This run uses the IHP SG13G2 PDK with a modified .lib file. The gates' delay, capacitance and power values were changed, so the results differ from those of the original IHP SG13G2. The other PDK files (.lef, .gds, wire RC) are unchanged.

===== src/rtl/fan_level_controller_pkg.sv =====
// Shared state encodings, button bundle and helpers for the fan level controller.
package fan_level_controller_pkg;

  localparam int unsigned FLC_STATE_WIDTH = 3;

  localparam logic [FLC_STATE_WIDTH-1:0] FLC_STANDBY  = 3'd0;
  localparam logic [FLC_STATE_WIDTH-1:0] FLC_ARMED    = 3'd1;
  localparam logic [FLC_STATE_WIDTH-1:0] FLC_RUN      = 3'd2;
  localparam logic [FLC_STATE_WIDTH-1:0] FLC_TURBO    = 3'd3;
  localparam logic [FLC_STATE_WIDTH-1:0] FLC_COOLDOWN = 3'd4;

  typedef struct packed {
    logic stop;
    logic down;
    logic up;
    logic menu;
  } flc_btn_t;

  function automatic int unsigned flc_max3(input int unsigned a, input int unsigned b,
                                           input int unsigned c);
    int unsigned m;
    m = (a > b) ? a : b;
    return (m > c) ? m : c;
  endfunction

endpackage


===== src/rtl/fan_level_controller_btn_edge_detect.sv =====
// Rising-edge detector for one debounced button; prev resets high so a
// button held through reset never produces an edge.
module btn_edge_detect (
  input  logic clk,
  input  logic rst,
  input  logic i_btn,
  output logic o_edge_c
);

  logic r_prev;

  always_ff @(posedge clk) begin
    if (rst) r_prev <= 1'b1;
    else     r_prev <= i_btn;
  end

  assign o_edge_c = i_btn & ~r_prev;

endmodule


===== src/rtl/fan_level_controller.sv =====
// Hood fan level controller: menu arming, levels 1..NUM_LEVELS-1, one
// time-limited turbo per power session and a timed cooldown before standby.
module fan_level_controller
  import fan_level_controller_pkg::*;
#(
  parameter int unsigned NUM_LEVELS      = 3,
  parameter int unsigned ARM_WINDOW      = 500,
  parameter int unsigned TURBO_CYCLES    = 6000,
  parameter int unsigned COOLDOWN_CYCLES = 3000,
  parameter int unsigned LW              = $clog2(NUM_LEVELS + 1)
) (
  input  logic          clk,
  input  logic          rst,
  input  logic          power_on,
  input  logic          menu_btn,
  input  logic          up_btn,
  input  logic          down_btn,
  input  logic          stop_btn,
  output logic [LW-1:0] level_o,
  output logic          level_change_o,
  output logic          armed_o,
  output logic          cooldown_o,
  output logic          turbo_used_o
);

  localparam int unsigned TMAX = flc_max3(ARM_WINDOW, TURBO_CYCLES, COOLDOWN_CYCLES);
  localparam int unsigned TW   = (TMAX > 1) ? $clog2(TMAX) : 1;

  localparam logic [LW-1:0] LVL_ZERO = '0;
  localparam logic [LW-1:0] LVL_ONE  = LW'(1);
  localparam logic [LW-1:0] LVL_PRE  = LW'(NUM_LEVELS - 1);
  localparam logic [LW-1:0] LVL_TOP  = LW'(NUM_LEVELS);

  localparam logic [TW-1:0] T_ARM  = TW'(ARM_WINDOW - 1);
  localparam logic [TW-1:0] T_TURB = TW'(TURBO_CYCLES - 1);
  localparam logic [TW-1:0] T_COOL = TW'(COOLDOWN_CYCLES - 1);

  flc_btn_t w_edge;

  btn_edge_detect u_edge_menu (.clk(clk), .rst(rst), .i_btn(menu_btn), .o_edge_c(w_edge.menu));
  btn_edge_detect u_edge_up   (.clk(clk), .rst(rst), .i_btn(up_btn),   .o_edge_c(w_edge.up));
  btn_edge_detect u_edge_down (.clk(clk), .rst(rst), .i_btn(down_btn), .o_edge_c(w_edge.down));
  btn_edge_detect u_edge_stop (.clk(clk), .rst(rst), .i_btn(stop_btn), .o_edge_c(w_edge.stop));

  logic [FLC_STATE_WIDTH-1:0] r_state;
  logic [FLC_STATE_WIDTH-1:0] w_state_nxt;
  logic [LW-1:0]              r_level;
  logic [LW-1:0]              w_level_nxt;
  logic [TW-1:0]              r_timer;
  logic [TW-1:0]              w_timer_nxt;
  logic                       r_turbo_used;
  logic                       w_turbo_used_nxt;
  logic                       r_level_change;
  logic                       r_armed;
  logic                       r_cooldown;
  logic                       w_timer_zero;

  assign w_timer_zero = (r_timer == '0);

  // Within each state, edges are tested stop > down > up > menu; an acted
  // edge always beats timer expiry in the same cycle.
  always_comb begin
    w_state_nxt      = r_state;
    w_level_nxt      = r_level;
    w_timer_nxt      = r_timer;
    w_turbo_used_nxt = r_turbo_used;
    if (!power_on) begin
      w_state_nxt      = FLC_STANDBY;
      w_level_nxt      = LVL_ZERO;
      w_timer_nxt      = '0;
      w_turbo_used_nxt = 1'b0;
    end else begin
      case (r_state)
        FLC_STANDBY: begin
          if (w_edge.menu) begin
            w_state_nxt = FLC_ARMED;
            w_timer_nxt = T_ARM;
          end
        end
        FLC_ARMED: begin
          if (w_edge.stop) begin
            w_state_nxt = FLC_STANDBY;
            w_timer_nxt = '0;
          end else if (w_edge.up) begin
            w_state_nxt = FLC_RUN;
            w_level_nxt = LVL_ONE;
            w_timer_nxt = '0;
          end else if (w_edge.menu || w_timer_zero) begin
            w_state_nxt = FLC_STANDBY;
            w_timer_nxt = '0;
          end else begin
            w_timer_nxt = r_timer - TW'(1);
          end
        end
        FLC_RUN: begin
          if (w_edge.stop) begin
            w_state_nxt = FLC_COOLDOWN;
            w_level_nxt = LVL_ONE;
            w_timer_nxt = T_COOL;
          end else if (w_edge.down) begin
            if (r_level > LVL_ONE) begin
              w_level_nxt = r_level - LW'(1);
            end else begin
              w_state_nxt = FLC_STANDBY;
              w_level_nxt = LVL_ZERO;
            end
          end else if (w_edge.up) begin
            if (r_level < LVL_PRE) begin
              w_level_nxt = r_level + LW'(1);
            end else if (!r_turbo_used) begin
              w_state_nxt      = FLC_TURBO;
              w_level_nxt      = LVL_TOP;
              w_turbo_used_nxt = 1'b1;
              w_timer_nxt      = T_TURB;
            end
          end
        end
        FLC_TURBO: begin
          if (w_edge.stop) begin
            w_state_nxt = FLC_COOLDOWN;
            w_level_nxt = LVL_ONE;
            w_timer_nxt = T_COOL;
          end else if (w_edge.down || w_timer_zero) begin
            w_state_nxt = FLC_RUN;
            w_level_nxt = LVL_PRE;
            w_timer_nxt = '0;
          end else begin
            w_timer_nxt = r_timer - TW'(1);
          end
        end
        FLC_COOLDOWN: begin
          if (w_edge.up) begin
            w_state_nxt = FLC_RUN;
            w_level_nxt = LVL_ONE;
            w_timer_nxt = '0;
          end else if (w_timer_zero) begin
            w_state_nxt = FLC_STANDBY;
            w_level_nxt = LVL_ZERO;
          end else begin
            w_timer_nxt = r_timer - TW'(1);
          end
        end
        default: begin
          w_state_nxt = FLC_STANDBY;
          w_level_nxt = LVL_ZERO;
          w_timer_nxt = '0;
        end
      endcase
    end
  end

  always_ff @(posedge clk) begin
    if (rst) begin
      r_state        <= FLC_STANDBY;
      r_level        <= LVL_ZERO;
      r_timer        <= '0;
      r_turbo_used   <= 1'b0;
      r_level_change <= 1'b0;
      r_armed        <= 1'b0;
      r_cooldown     <= 1'b0;
    end else begin
      r_state        <= w_state_nxt;
      r_level        <= w_level_nxt;
      r_timer        <= w_timer_nxt;
      r_turbo_used   <= w_turbo_used_nxt;
      r_level_change <= (w_level_nxt != r_level);
      r_armed        <= (w_state_nxt == FLC_ARMED);
      r_cooldown     <= (w_state_nxt == FLC_COOLDOWN);
    end
  end

  assign level_o        = r_level;
  assign level_change_o = r_level_change;
  assign armed_o        = r_armed;
  assign cooldown_o     = r_cooldown;
  assign turbo_used_o   = r_turbo_used;

endmodule


===== config.mk =====
export PLATFORM = ihp-sg13g2
export DESIGN_NAME = fan_level_controller
export DESIGN_NICKNAME = d
export VERILOG_FILES = /design/src/rtl/fan_level_controller_pkg.sv /design/src/rtl/fan_level_controller_btn_edge_detect.sv /design/src/rtl/fan_level_controller.sv
export SDC_FILE = /design/constraint.sdc
export NUM_CORES = 1
export LEC_CHECK = 0
export ABC_AREA = 1
export BUFFER_PORTS_ARGS = -buffer_cell sg13g2_buf_2
export CORE_UTILIZATION = 60
export DETAILED_ROUTE_END_ITERATION = 7
export LIB_FILES = /design/modified/sg13g2_stdcell_typ_1p20V_25C.lib
export PLACE_DENSITY_LB_ADDON = 0.3
export SYNTH_ARGS = -nofsm -noshare
export SYNTH_HDL_FRONTEND = slang
export SYNTH_SLANG_ARGS = --single-unit

===== constraint.sdc =====
create_clock -name clk -period 2.5 [get_ports clk]
set_input_delay 0.375 -clock clk [delete_from_list [all_inputs] [get_ports clk]]
set_output_delay 0.375 -clock clk [all_outputs]
set_load 0.005 [all_outputs]

===== ihp-sg13g2_excerpts/config.mk =====
# Some lines of ihp-sg13g2/config.mk
# A value set with ?= is a default, which the design's own settings replace.
export DONT_USE_CELLS += \
sg13g2_lgcp_1 \
sg13g2_sighold \
sg13g2_slgcp_1 \
sg13g2_dfrbp_2
export CORE_MARGIN ?= 17.5
export PLACE_DENSITY ?= 0.65
export MIN_ROUTING_LAYER    ?= Metal2
export MAX_ROUTING_LAYER    ?= Metal5

===== ihp-sg13g2_excerpts/tech.lef =====
# Some lines of ihp-sg13g2/lef/sg13g2_tech.lef
LAYER Metal1
  TYPE ROUTING ;
  DIRECTION HORIZONTAL ;
  PITCH 0.42 ;
  WIDTH 0.16 ;
END Metal1
LAYER Metal2
  TYPE ROUTING ;
  DIRECTION VERTICAL ;
  PITCH 0.48 ;
  WIDTH 0.20 ;
END Metal2
LAYER Metal3
  TYPE ROUTING ;
  DIRECTION HORIZONTAL ;
  PITCH 0.42 ;
  WIDTH 0.20 ;
END Metal3
LAYER Metal4
  TYPE ROUTING ;
  DIRECTION VERTICAL ;
  PITCH 0.48 ;
  WIDTH 0.20 ;
END Metal4
LAYER Metal5
  TYPE ROUTING ;
  DIRECTION HORIZONTAL ;
  PITCH 0.42 ;
  WIDTH 0.20 ;
END Metal5
# Some lines of ihp-sg13g2/lef/sg13g2_stdcell.lef
SITE CoreSite
  CLASS CORE ;
  SIZE 0.48 BY 3.78 ;
END CoreSite

===== ihp-sg13g2_excerpts/setRC.tcl =====
# Some lines of ihp-sg13g2/setRC.tcl
# Resistance in kohm and capacitance in pF, per um of wire. Final timing uses extracted values instead.
set_layer_rc -layer Metal2 -resistance 2.53519E-03 -capacitance 1.69121E-04
set_layer_rc -layer Metal3 -resistance 1.54329E-03 -capacitance 1.82832E-04
set_layer_rc -layer Metal4 -resistance 6.31424E-04 -capacitance 1.66454E-04
set_layer_rc -layer Metal5 -resistance 6.84051E-04 -capacitance 8.57431E-05
set_wire_rc -signal -resistance 2.07259E-03 -capacitance 1.73072E-04
set_wire_rc -clock -resistance 2.48603E-03 -capacitance 1.44812E-04

===== ihp-sg13g2_excerpts/modified/cells.lib =====
/* Modified .lib (not the original IHP SG13G2 values) */
/* Excerpt of the modified library that the flow read. Cells: for some kinds of gate, the type with
   the most instances after synthesis of the first run. Some cells of the worst setup path after
   synthesis of the first run are included. Delay tables are given for some arcs of that path, cut
   to the rows and columns near its slews and loads. Of an arc's conditions, only those that set its
   delay on the path are kept. Further tables are examples, with their first few index points only.
   Everything else is left out. */
/* /design/modified/sg13g2_stdcell_typ_1p20V_25C.lib (modified) */
library (sg13g2_stdcell_typ_1p20V_25C) {
  delay_model : table_lookup;
  capacitive_load_unit (1,pf);
  leakage_power_unit : "1pW";
  time_unit : "1ns";
  voltage_unit : "1V";
  nom_voltage : 1.2;
  power_lut_template (POWER_7x7ds1) {
    variable_1 : input_transition_time;
    variable_2 : total_output_net_capacitance;
  }
  lu_table_template (TIMING_DELAY_7x7ds1) {
    variable_1 : input_net_transition;
    variable_2 : total_output_net_capacitance;
  }
  power_lut_template (passive_POWER_7x1ds1) {
    variable_1 : input_transition_time;
  }
  cell (sg13g2_a21oi_1) {
    area : 9.072;
    cell_leakage_power : 81.2787;
    pin (Y) {
      direction : "output";
      function : "!((A1*A2)+B1)";
      timing () {
        related_pin : "B1";
        timing_sense : negative_unate;
        timing_type : combinational;
        when : "(A1 * !A2)";
        cell_fall (TIMING_DELAY_7x7ds1) {
          index_1 ("0.0186, 0.0966");
          index_2 ("0.001, 0.0234");
          values ( \
            "0.0434091, 0.144989", \
            "0.0858946, 0.23502" \
          );
        }
      }
    }
    pin (A1) {
      direction : "input";
      capacitance : 0.00289336;
    }
    pin (A2) {
      direction : "input";
      capacitance : 0.00292751;
    }
    pin (B1) {
      direction : "input";
      capacitance : 0.00276316;
    }
  }
  cell (sg13g2_and2_1) {
    area : 9.072;
    cell_leakage_power : 183.021;
    pin (X) {
      direction : "output";
      function : "(A*B)";
      timing () {
        related_pin : "A";
        timing_sense : positive_unate;
        timing_type : combinational;
        cell_rise (TIMING_DELAY_7x7ds1) {
          index_1 ("0.0186, 0.0966");
          index_2 ("0.001, 0.0234");
          values ( \
            "0.10475, 0.21343", \
            "0.15561, 0.265827" \
          );
        }
      }
    }
    pin (A) {
      direction : "input";
      capacitance : 0.00312735;
    }
    pin (B) {
      direction : "input";
      capacitance : 0.00311943;
    }
  }
  cell (sg13g2_buf_8) {
    area : 23.5872;
    cell_leakage_power : 678.836;
    pin (X) {
      direction : "output";
      function : "A";
      timing () {
        related_pin : "A";
        timing_sense : positive_unate;
        timing_type : combinational;
        cell_fall (TIMING_DELAY_7x7ds1) {
          index_1 ("0.0186, 0.0966");
          index_2 ("0.001, 0.1872");
          values ( \
            "0.0781706, 0.159444", \
            "0.124246, 0.207019" \
          );
        }
      }
    }
    pin (A) {
      direction : "input";
      capacitance : 0.00925104;
    }
  }
  cell (sg13g2_dfrbpq_1) {
    area : 48.9888;
    cell_leakage_power : 444.149;
    pin (Q) {
      direction : "output";
      function : "IQ";
      timing () {
        related_pin : "CLK";
        timing_sense : non_unate;
        timing_type : rising_edge;
        cell_fall (TIMING_DELAY_7x7ds1) {
          index_1 ("0.0186, 0.0966");
          index_2 ("0.001, 0.0234");
          values ( \
            "0.27617, 0.374321", \
            "0.34349, 0.441867" \
          );
        }
      }
    }
    pin (CLK) {
      direction : "input";
      capacitance : 0.00282507;
      internal_power () {
        rise_power (passive_POWER_7x1ds1) {
          index_1 ("0.0186, 0.0966");
          values ( \
            "0.0162388, 0.0156709" \
          );
        }
      }
    }
    pin (D) {
      direction : "input";
      capacitance : 0.00144801;
    }
    pin (RESET_B) {
      direction : "input";
      capacitance : 0.00518839;
    }
    ff (IQ,IQN) {
      clear : "RESET_B'";
      clocked_on : "CLK";
      next_state : "D";
    }
  }
  cell (sg13g2_inv_1) {
    area : 5.4432;
    cell_leakage_power : 72.4537;
    pin (Y) {
      direction : "output";
      function : "!(A)";
    }
    pin (A) {
      direction : "input";
      capacitance : 0.00278143;
    }
  }
  cell (sg13g2_inv_2) {
    area : 7.2576;
    pin (Y) {
      direction : "output";
      function : "!(A)";
      timing () {
        related_pin : "A";
        timing_sense : negative_unate;
        timing_type : combinational;
        cell_fall (TIMING_DELAY_7x7ds1) {
          index_1 ("0.0186, 0.0966, 0.174, 0.3294");
          index_2 ("0.001, 0.0468");
          values ( \
            "0.0219746, 0.091017", \
            "0.043457, 0.148906", \
            "0.054562, 0.192011", \
            "0.0684947, 0.256383" \
          );
        }
      }
    }
    pin (A) {
      direction : "input";
      capacitance : 0.00550463;
    }
  }
  cell (sg13g2_nand2_1) {
    area : 7.2576;
    cell_leakage_power : 86.9328;
    pin (Y) {
      direction : "output";
      function : "!(A*B)";
      timing () {
        related_pin : "A";
        timing_sense : negative_unate;
        timing_type : combinational;
        cell_rise (TIMING_DELAY_7x7ds1) {
          index_1 ("0.0186, 0.0966, 0.174");
          index_2 ("0.001, 0.0234");
          values ( \
            "0.0413468, 0.158086", \
            "0.0795442, 0.235714", \
            "0.0986063, 0.297221" \
          );
        }
      }
    }
    pin (A) {
      direction : "input";
      capacitance : 0.00346312;
    }
    pin (B) {
      direction : "input";
      capacitance : 0.00357374;
    }
  }
  cell (sg13g2_nor2_1) {
    area : 7.2576;
    cell_leakage_power : 60.5342;
    pin (Y) {
      direction : "output";
      function : "!(A+B)";
      internal_power () {
        related_pin : "B";
        rise_power (POWER_7x7ds1) {
          index_1 ("0.0186, 0.0966");
          index_2 ("0.001, 0.0234, 0.039");
          values ( \
            "0.00242614, 0.00287993, 0.00288265", \
            "0.00233554, 0.00260482, 0.0026434" \
          );
        }
      }
    }
    pin (A) {
      direction : "input";
      capacitance : 0.00337515;
    }
    pin (B) {
      direction : "input";
      capacitance : 0.00324016;
    }
  }
  cell (sg13g2_nor3_2) {
    area : 16.3296;
    pin (Y) {
      direction : "output";
      function : "!(A+B+C)";
      timing () {
        related_pin : "A";
        timing_sense : negative_unate;
        timing_type : combinational;
        cell_rise (TIMING_DELAY_7x7ds1) {
          index_1 ("0.0966, 0.174, 0.3294");
          index_2 ("0.001, 0.0468");
          values ( \
            "0.110073, 0.35017", \
            "0.127339, 0.375385", \
            "0.149098, 0.420851" \
          );
        }
      }
    }
    pin (A) {
      direction : "input";
      capacitance : 0.00639326;
    }
    pin (B) {
      direction : "input";
      capacitance : 0.0063845;
    }
    pin (C) {
      direction : "input";
      capacitance : 0.00618475;
    }
  }
  cell (sg13g2_o21ai_1) {
    area : 9.072;
    cell_leakage_power : 155.767;
    pin (Y) {
      direction : "output";
      function : "!((A1+A2)*B1)";
      timing () {
        related_pin : "A2";
        timing_sense : negative_unate;
        timing_type : combinational;
        cell_rise (TIMING_DELAY_7x7ds1) {
          index_1 ("0.0186, 0.0966");
          index_2 ("0.001, 0.0234");
          values ( \
            "0.0701806, 0.259637", \
            "0.105477, 0.30239" \
          );
        }
      }
      internal_power () {
        related_pin : "B1";
        rise_power (POWER_7x7ds1) {
          index_1 ("0.0186, 0.0966, 0.174");
          index_2 ("0.001, 0.0234");
          values ( \
            "0.00245112, 0.00319442", \
            "0.00222914, 0.00285281", \
            "0.00244375, 0.00264344" \
          );
        }
      }
    }
    pin (A1) {
      direction : "input";
      capacitance : 0.00384357;
    }
    pin (A2) {
      direction : "input";
      capacitance : 0.00380828;
    }
    pin (B1) {
      direction : "input";
      capacitance : 0.00365898;
    }
  }
  cell (sg13g2_tiehi) {
    area : 7.2576;
    cell_leakage_power : 40.0656;
    pin (L_HI) {
      direction : "output";
      function : "1";
    }
  }
  cell (sg13g2_xnor2_1) {
    area : 14.5152;
    cell_leakage_power : 243.459;
    pin (Y) {
      direction : "output";
      function : "!(A^B)";
      timing () {
        related_pin : "A";
        timing_sense : non_unate;
        timing_type : combinational;
        cell_rise (TIMING_DELAY_7x7ds1) {
          index_1 ("0.0186, 0.0966, 0.174");
          index_2 ("0.001, 0.0234");
          values ( \
            "0.0625555, 0.214377", \
            "0.0942285, 0.25137", \
            "0.113904, 0.283322" \
          );
        }
      }
    }
    pin (A) {
      direction : "input";
      capacitance : 0.00607153;
    }
    pin (B) {
      direction : "input";
      capacitance : 0.00549537;
    }
  }
}

# results with the modified .lib
The excerpt's cells in the synthesized netlist of the first run --
Cells by type:
- nor2_1 | number 59, area of all instances 428.2 um^2
- inv_1 | number 38, area of all instances 206.8 um^2
- dfrbpq_1 | number 25, area of all instances 1224.7 um^2
- o21ai_1 | number 24, area of all instances 217.7 um^2
- a21oi_1 | number 15, area of all instances 136.1 um^2
- nand2_1 | number 6, area of all instances 43.5 um^2
- inv_2 | number 4, area of all instances 29.0 um^2
- nor3_2 | number 2, area of all instances 32.7 um^2
- buf_8 | number 1, area of all instances 23.6 um^2
- xnor2_1 | number 1, area of all instances 14.5 um^2
- and2_1 | number 1, area of all instances 9.1 um^2
- tiehi | number 1, area of all instances 7.3 um^2
- other types (9) | number 54, area of all instances 544.2 um^2
- all cells | number 231, area of all instances 2917.5 um^2

Worst setup path after synthesis of the first run, arc by arc --
No wires, ideal clock.
Start of the path: path type flip-flop to flip-flop, launch clock arrival 0.0000 ns
Arcs:
- dfrbpq_1 | arc CLK to Q, transitions rise to fall, slew at the input 0.0000 ns, output load 0.0208 pF, arc delay 0.3467 ns
- nor3_2 | arc A to Y, transitions fall to rise, slew at the input 0.1273 ns, output load 0.0089 pF, arc delay 0.1590 ns
- inv_2 | arc A to Y, transitions rise to fall, slew at the input 0.1176 ns, output load 0.0125 pF, arc delay 0.0752 ns
- nor4_2 | arc D to Y, transitions fall to rise, slew at the input 0.0530 ns, output load 0.0118 pF, arc delay 0.1605 ns
- inv_2 | arc A to Y, transitions rise to fall, slew at the input 0.1896 ns, output load 0.0122 pF, arc delay 0.0909 ns
- nor4_2 | arc D to Y, transitions fall to rise, slew at the input 0.0662 ns, output load 0.0089 pF, arc delay 0.1453 ns
- inv_2 | arc A to Y, transitions rise to fall, slew at the input 0.1650 ns, output load 0.0091 pF, arc delay 0.0769 ns
- nor4_2 | arc D to Y, transitions fall to rise, slew at the input 0.0553 ns, output load 0.0241 pF, arc delay 0.2486 ns
- inv_1 | arc A to Y, transitions rise to fall, slew at the input 0.3048 ns, output load 0.0061 pF, arc delay 0.1168 ns
- nor2_1 | arc B to Y, transitions fall to rise, slew at the input 0.0895 ns, output load 0.0064 pF, arc delay 0.1053 ns
- nor2_2 | arc B to Y, transitions rise to fall, slew at the input 0.0958 ns, output load 0.0306 pF, arc delay 0.1124 ns
- buf_8 | arc A to X, transitions fall to fall, slew at the input 0.0914 ns, output load 0.0360 pF, arc delay 0.1367 ns
- o21ai_1 | arc A2 to Y, transitions fall to rise, slew at the input 0.0387 ns, output load 0.0028 pF, arc delay 0.0949 ns
- a21oi_1 | arc B1 to Y, transitions rise to fall, slew at the input 0.0858 ns, output load 0.0015 pF, arc delay 0.0829 ns
At the end point: data arrival time 1.9521 ns, data required time 2.2457 ns, setup slack 0.2936 ns

# results with the modified .lib
==> summary.txt, run 1 <==
Logic synthesis
  – Synth top area cells: dfrbpq_1, nor2_1, o21ai_1, inv_1, nor2b_1
  – Synth Instances: 231
  – Post-synth top area share: 42.0%
  – Avg Cell Area, Syn: 12.6 sq um
  – Post-Synthesis Cell Area: 2920 sq um
  – #FFs+latches synth: 25
  – Most frequent cell after synthesis: nor2_1
  – Leading area contributor after synthesis: dfrbpq_1
  – Proportion of synthesized chip area in sequential cells: 42.0%
  – Top cells by count, synth: nor2_1, inv_1, dfrbpq_1, o21ai_1, nor2b_1
  – Post-synth top flop: dfrbpq_1
  – Post-synth cell types: 21
  – Synth warn: 1

Worst hold path
  – Hold WC Path Type: primary input to flip-flop

Clocking
  – Clock Sinks: 25
  – CTS tree: built
  – Worst-Skew Late Latency: 270 ps
  – Total CTS buffers: 5
  – Root buf cell: buf_2
  – H-Tree Level Count: 2
  – Cts-stage hold buffer count: 0
  – CTS max path bufs: 2
  – Clk slew on worst S/H paths: 90 ps

Setup path
  – CP Launch Type: flip-flop
  – Critical Path AT: 2500 ps
  – Crit. End Element: flip-flop
  – Crit path kind: flip-flop to flip-flop
  – CP Cell Sequence: nor3_2, inv_2, nor4_2, inv_2, nor4_2, inv_2, nor4_2, buf_2, buf_1, nor2_1, nor2b_1, nor2b_2, nor2_1, xnor2_1, nor2b_1, nor2b_1
  – Worst path buffer plus inverter count: 5
  – Slowest-stage cell, CP: dfrbpq_2
  – Delay-heaviest family, CP: simple AND/OR/NAND/NOR gates
  – Req. time, crit path: 2560 ps
  – Slowest cell delay on critical path: 390 ps
  – Crit path max fanout: 7

Timing
  – Final setup viols: 0
  – Max Slew Vio Count: 0
  – Slew margin rel.: 80.7%
  – Pins over their fanout limit: 0
  – RSZ-0062 raised after global routing: yes
  – Worst-Margin Slew: 484 ps
  – Fin. Hold Viols: 0
  – Fmax: 411 MHz
  – Clock skew: 9.66 ps
  – Tcrit/Tclk final: 97.2%
  – Fin crit period: 2430 ps
  – Worst hold slack: 322 ps

Finish
  – Synth-to-Final Area Change: 18.0%
  – Antenna diodes: 0
  – Reg area: 1230 sq um
  – Design area: 3440 sq um
  – Area of the multi-input gates: 1430 sq um
  – Final-layout fill cell count: 234
  – Nets@finish: 300
  – Fraction of layout cells with a size suffix above 1: 15.6%

Floorplan
  – Row count: 18
  – Tap Cells: 0
  – Die Y-Extent: 105 um
  – I/O Pins: 13
  – Die area: 11000 sq um
  – Floorplan core area: 4700 sq um
  – Initial Util: 62.0%
  – Die Span X: 105 um

Power and ir drop
  – Peak supply drop: 2.58 mV
  – P per Cell Area: 312 nW/um^2
  – Leak: 71.9 nW

Routing
  – ANT nets after route: 0
  – Vias/cell: 5.21
  – Pre-antenna DRT Iters: 4
  – Initial DRC Count: 105
  – Drt drc: 0
  – DR vias: 1531
  – Drt total wl: 4.92 mm
  – Routed len/inst: 16.7 um

Job
  – Max Cap Viol: 0

Global routing
  – Total global routing overflow: 0
  – Global-route wire length before repair: 8.33 mm
  – Largest net degree at the start of global routing: 9
  – Vias in the first global route: 1495
  – Initial antenna violation count: 0
  – Tot GR Track Use: 6.79%

Place
  – Placed cell area: 3230 sq um
  – Number of port buffers: 12
  – Routability cong.: 0.478
  – DP HPWL: 3.85 mm

Run status
  – Status: complete, no violations
-- through the flow --
stage	total power, mW	std cells	worst slack, ps	util [%]	TNS, ps
floorplan	0.881	255	294	-	0
global route	1.11	294	-119	73.2	-574
global placement	0.896	273	106	68.6	0
finish	1.07	294	69.1	73.2	0
detailed placement	0.897	273	25.8	68.6	0
CTS	1.06	283	29.7	70.5	0
-- state kept, by name (all words and copies together), names as in the netlist --
register / flops
u_edge_up.r_prev: 1
turbo_used_o: 1
u_edge_menu.r_prev: 1
level_change_o: 1
u_edge_down.r_prev: 1
r_timer: 13
armed_o: 1
r_state: 3
u_edge_stop.r_prev: 1
level_o: 2
-- layer usage --
layer	vias to the layer above	GRT usage [%]	routed length (um)
Metal3	49	9.12	1830
Metal5	-	0	0
Metal2	634	19.3	2860
Metal1	848	-	-
Metal4	0	0.181	225
-- logic make-up after synthesis --
kind of cell	Yosys count	share of synthesized area, %
buf+inv	45	9.52
flops	25	42.0
compound gates	41	12.9
other cells	1	0.249
xor+xnor	2	0.995
simple gates	117	34.4
-- where the power goes --
part / internal [mW] / switching (mW)
logic: 0.0435 / 0.0552
registers: 0.794 / 0.00530
clock network: 0.0918 / 0.0837
-- repair_timing --
item                                    4_1_cts  5_1_grt
pin swaps                                     1        6
setup buffers                                 2       11
resized for setup                             0       15
endpoints found under the setup margin        3       14
-- worst min-delay path: cells and delay by family --
kind	cells	cell delay [ps]
AND/OR/NAND/NOR	1	70
buffers and inverters	2	120
-- cells in the final DEF (no fill, tap or decap), drive strengths merged --
master	instances
nor2	61
inv	43
buf	41
tiehi	25
dfrbpq	25
o21ai	24
nor2b	22
nor3	22
a21oi	15
nand2	6
nor4	5
a22oi	2
xnor2	1
and2	1
xor2	1
-- area by class of cell --
class / count / area share, %
inverters: 43 / 7.33
tie cells: 25 / 5.27
clock buffers: 8 / 2.11
multi-input cells: 160 / 41.5
flip-flops and latches: 25 / 35.8
repair buffers: 33 / 7.91
-- worst paths after layout --
kind | to | cells after the start | start | slack [ps]
setup / recovery | level_change_o | 16 | r_timer[1] | 70
hold / removal | u_edge_stop.r_prev | 3 | stop_btn | 320
setup reg to reg | level_change_o | 16 | r_timer[1] | 70
hold reg to reg | turbo_used_o | 2 | turbo_used_o | 580
No activity file was read; power rests on OpenSTA's default activity.
==> run 2: changes to the inputs <==
CELL_PAD_IN_SITES_DETAIL_PLACEMENT = 0   (was not set)
CELL_PAD_IN_SITES_GLOBAL_PLACEMENT = 1   (was not set)
CORE_UTILIZATION = 46   (was 60)
# results with the modified .lib
==> run 2 against run 1 <==
Compared with the run above: final cell count down 1.4%; largest cell class unchanged; global-route usage down 0.86 points; clock skew down 1.4 ps; die area up 20%; total power up 6.1%; critical endpoint unchanged; utilization down 16 points; sequential share of layout area up 0.14 points.
==> summary.txt, run 2 (synthesized netlist as in run 1, its figures left out) <==
Setup path
  – Crit path kind: flip-flop to flip-flop
  – Reg2reg end: level_change_o
  – CP Cell Sequence: nor3_2, inv_2, nor4_2, inv_2, nor4_2, inv_2, nor4_2, buf_2, buf_1, nor2_1, nor2b_1, nor2b_2, nor2_1, xnor2_1, nor2b_1, nor2b_1
  – CP Launch Type: flip-flop
  – Worst setup path startpoint: r_timer[1]
  – Slowest cell delay on critical path: 370 ps
  – Critical Path AT: 2360 ps
  – Critical Path End: level_change_o
  – Crit path max fanout: 7
  – R2R depth: 16
  – Req. time, crit path: 2550 ps
  – Crit. End Element: flip-flop
  – R2r setup slk: 190 ps
  – R2r startpoint: r_timer[1]
  – Slowest-stage cell, CP: dfrbpq_2

Clocking
  – Worst-Skew Late Latency: 250 ps
  – CTS tree: built
  – Root buf cell: buf_4
  – Total CTS buffers: 5
  – Clock Sinks: 25
  – CTS max path bufs: 2
  – Cts-stage hold buffer count: 0
  – H-Tree Level Count: 2
  – Clk slew on worst S/H paths: 60 ps

Global routing
  – Total global routing overflow: 0
  – Global-route wire length before repair: 8.58 mm
  – Initial antenna violation count: 0
  – Tot GR Track Use: 5.93%
  – Vias in the first global route: 1518
  – Largest net degree at the start of global routing: 9

Finish
  – Final-layout fill cell count: 368
  – Max reg flops: 13
  – Largest Register: r_timer
  – Area of the multi-input gates: 1420 sq um
  – Antenna diodes: 0
  – Most common cell after layout, fill and taps aside: nor2_1
  – Synth-to-Final Area Change: 17.4%
  – Final Util: 57.2%
  – Nets@finish: 296
  – Most frequent cells in the layout: nor2_1, inv_1, tiehi, o21ai_1
  – Fraction of layout cells with a size suffix above 1: 15.2%
  – Reg area: 1230 sq um

Job
  – Max Cap Viol: 0

Floorplan
  – I/O Pins: 13
  – Tap Cells: 0
  – Die Y-Extent: 115 um
  – Initial Util: 48.7%
  – Die area: 13100 sq um
  – Floorplan core area: 5990 sq um
  – Row count: 20
  – Die Span X: 115 um

Routing
  – Drt total wl: 5.07 mm
  – Vias/cell: 5.24
  – Routed len/inst: 17.5 um
  – Initial DRC Count: 108
  – Metal4 WL post-DR: 104 um
  – Pre-antenna DRT Iters: 4
  – Top sig layer: Metal4
  – Drt drc: 0
  – Metal2 WL: 2.95 mm
  – DR vias: 1519
  – ANT nets after route: 0
  – Metal3 WL post-DR: 2.02 mm

Place
  – Routability cong.: 0.455
  – DP HPWL: 3.87 mm
  – Number of port buffers: 12

Timing
  – Tcrit/Tclk final: 92.5%
  – Fin crit period: 2310 ps
  – Slew margin rel.: 82.1%
  – Final setup viols: 0
  – Fin. Hold Viols: 0
  – RSZ-0062 raised after global routing: yes
  – Pins over their fanout limit: 0
  – Worst hold slack: 359 ps
  – Max Slew Vio Count: 0
  – Clock skew: 8.22 ps
  – Fmax: 432 MHz
  – Worst-Margin Slew: 448 ps
  – Setup TNS: 0 ps

Power and ir drop
  – Gate power share: 8.5%
  – Switching share of power: 13.6%
  – P per Cell Area: 333 nW/um^2
  – Peak supply drop: 1.25 mV
  – Flop pwr share: 70.7%
  – Leak: 124 nW
  – Clk network pwr share: 20.8%
  – Internal power: 0.985 mW
  – Switch Pwr: 0.154 mW

Worst hold path
  – Hold WC Path Type: primary input to flip-flop

Run status
  – Status: complete, no violations
-- run 2: timing repair --
action / 4_1_cts / 5_1_grt
setup buffers: 2 / 6
setup endpoints to repair: 1 / 14
pin swaps: 1 / 1
gates resized for setup: 0 / 12
-- run 2: stage by stage --
stage / power (mW) / area, sq um / std cells / worst slack [ps]
after floorplan: 0.881 / 3090 / 255 / 294
after global placement: 0.900 / 3240 / 274 / 101
after detailed placement: 0.900 / 3240 / 274 / 47.6
after CTS: 1.13 / 3350 / 284 / 54.6
after global routing: 1.17 / 3420 / 290 / -41.1
final: 1.14 / 3420 / 290 / 188
-- run 2: worst min path at each step --
stage	start	end	slack, ps	cells past startpoint
after floorplan	turbo_used_o	turbo_used_o	520	2
after global placement	turbo_used_o	turbo_used_o	540	2
after detailed placement	turbo_used_o	turbo_used_o	540	2
after CTS	stop_btn	u_edge_stop.r_prev	350	3
after global routing	up_btn	u_edge_up.r_prev	350	3
final	stop_btn	u_edge_stop.r_prev	360	3
-- run 2: area by class of cell --
class	count	area share [%]
Tie cell	25	5.30
Clock buffer	8	2.91
Inverter	43	7.37
Multi-Input combinational cell	160	41.4
Sequential cell	25	36.0
Timing Repair Buffer	29	7.00
-- run 2: routing by layer --
layer | vias up | GRT usage, %
Metal1 | 844 | -
Metal5 | - | 0
Metal3 | 14 | 8.33
Metal4 | 0 | 0
Metal2 | 661 | 16.4
-- run 2: power groups by stage --
| stage | combinational (mW) | clock (mW) | sequential [mW] |
|---|---|---|---|
| 2_1_floorplan | 0.0634 | 0 | 0.817 |
| 3_3_place_gp | 0.0814 | 0 | 0.818 |
| 3_5_place_dp | 0.0821 | 0 | 0.818 |
| 4_1_cts | 0.0875 | 0.244 | 0.804 |
| 5_1_grt | 0.110 | 0.256 | 0.804 |
| 6_report | 0.0973 | 0.237 | 0.805 |
-- run 2: critical path, delay by kind of cell, from the launching register on --
kind / cells / cell delay (ps)
flops: 1 / 370
xor+xnor: 1 / 110
simple gates: 10 / 1060
buf+inv: 5 / 560
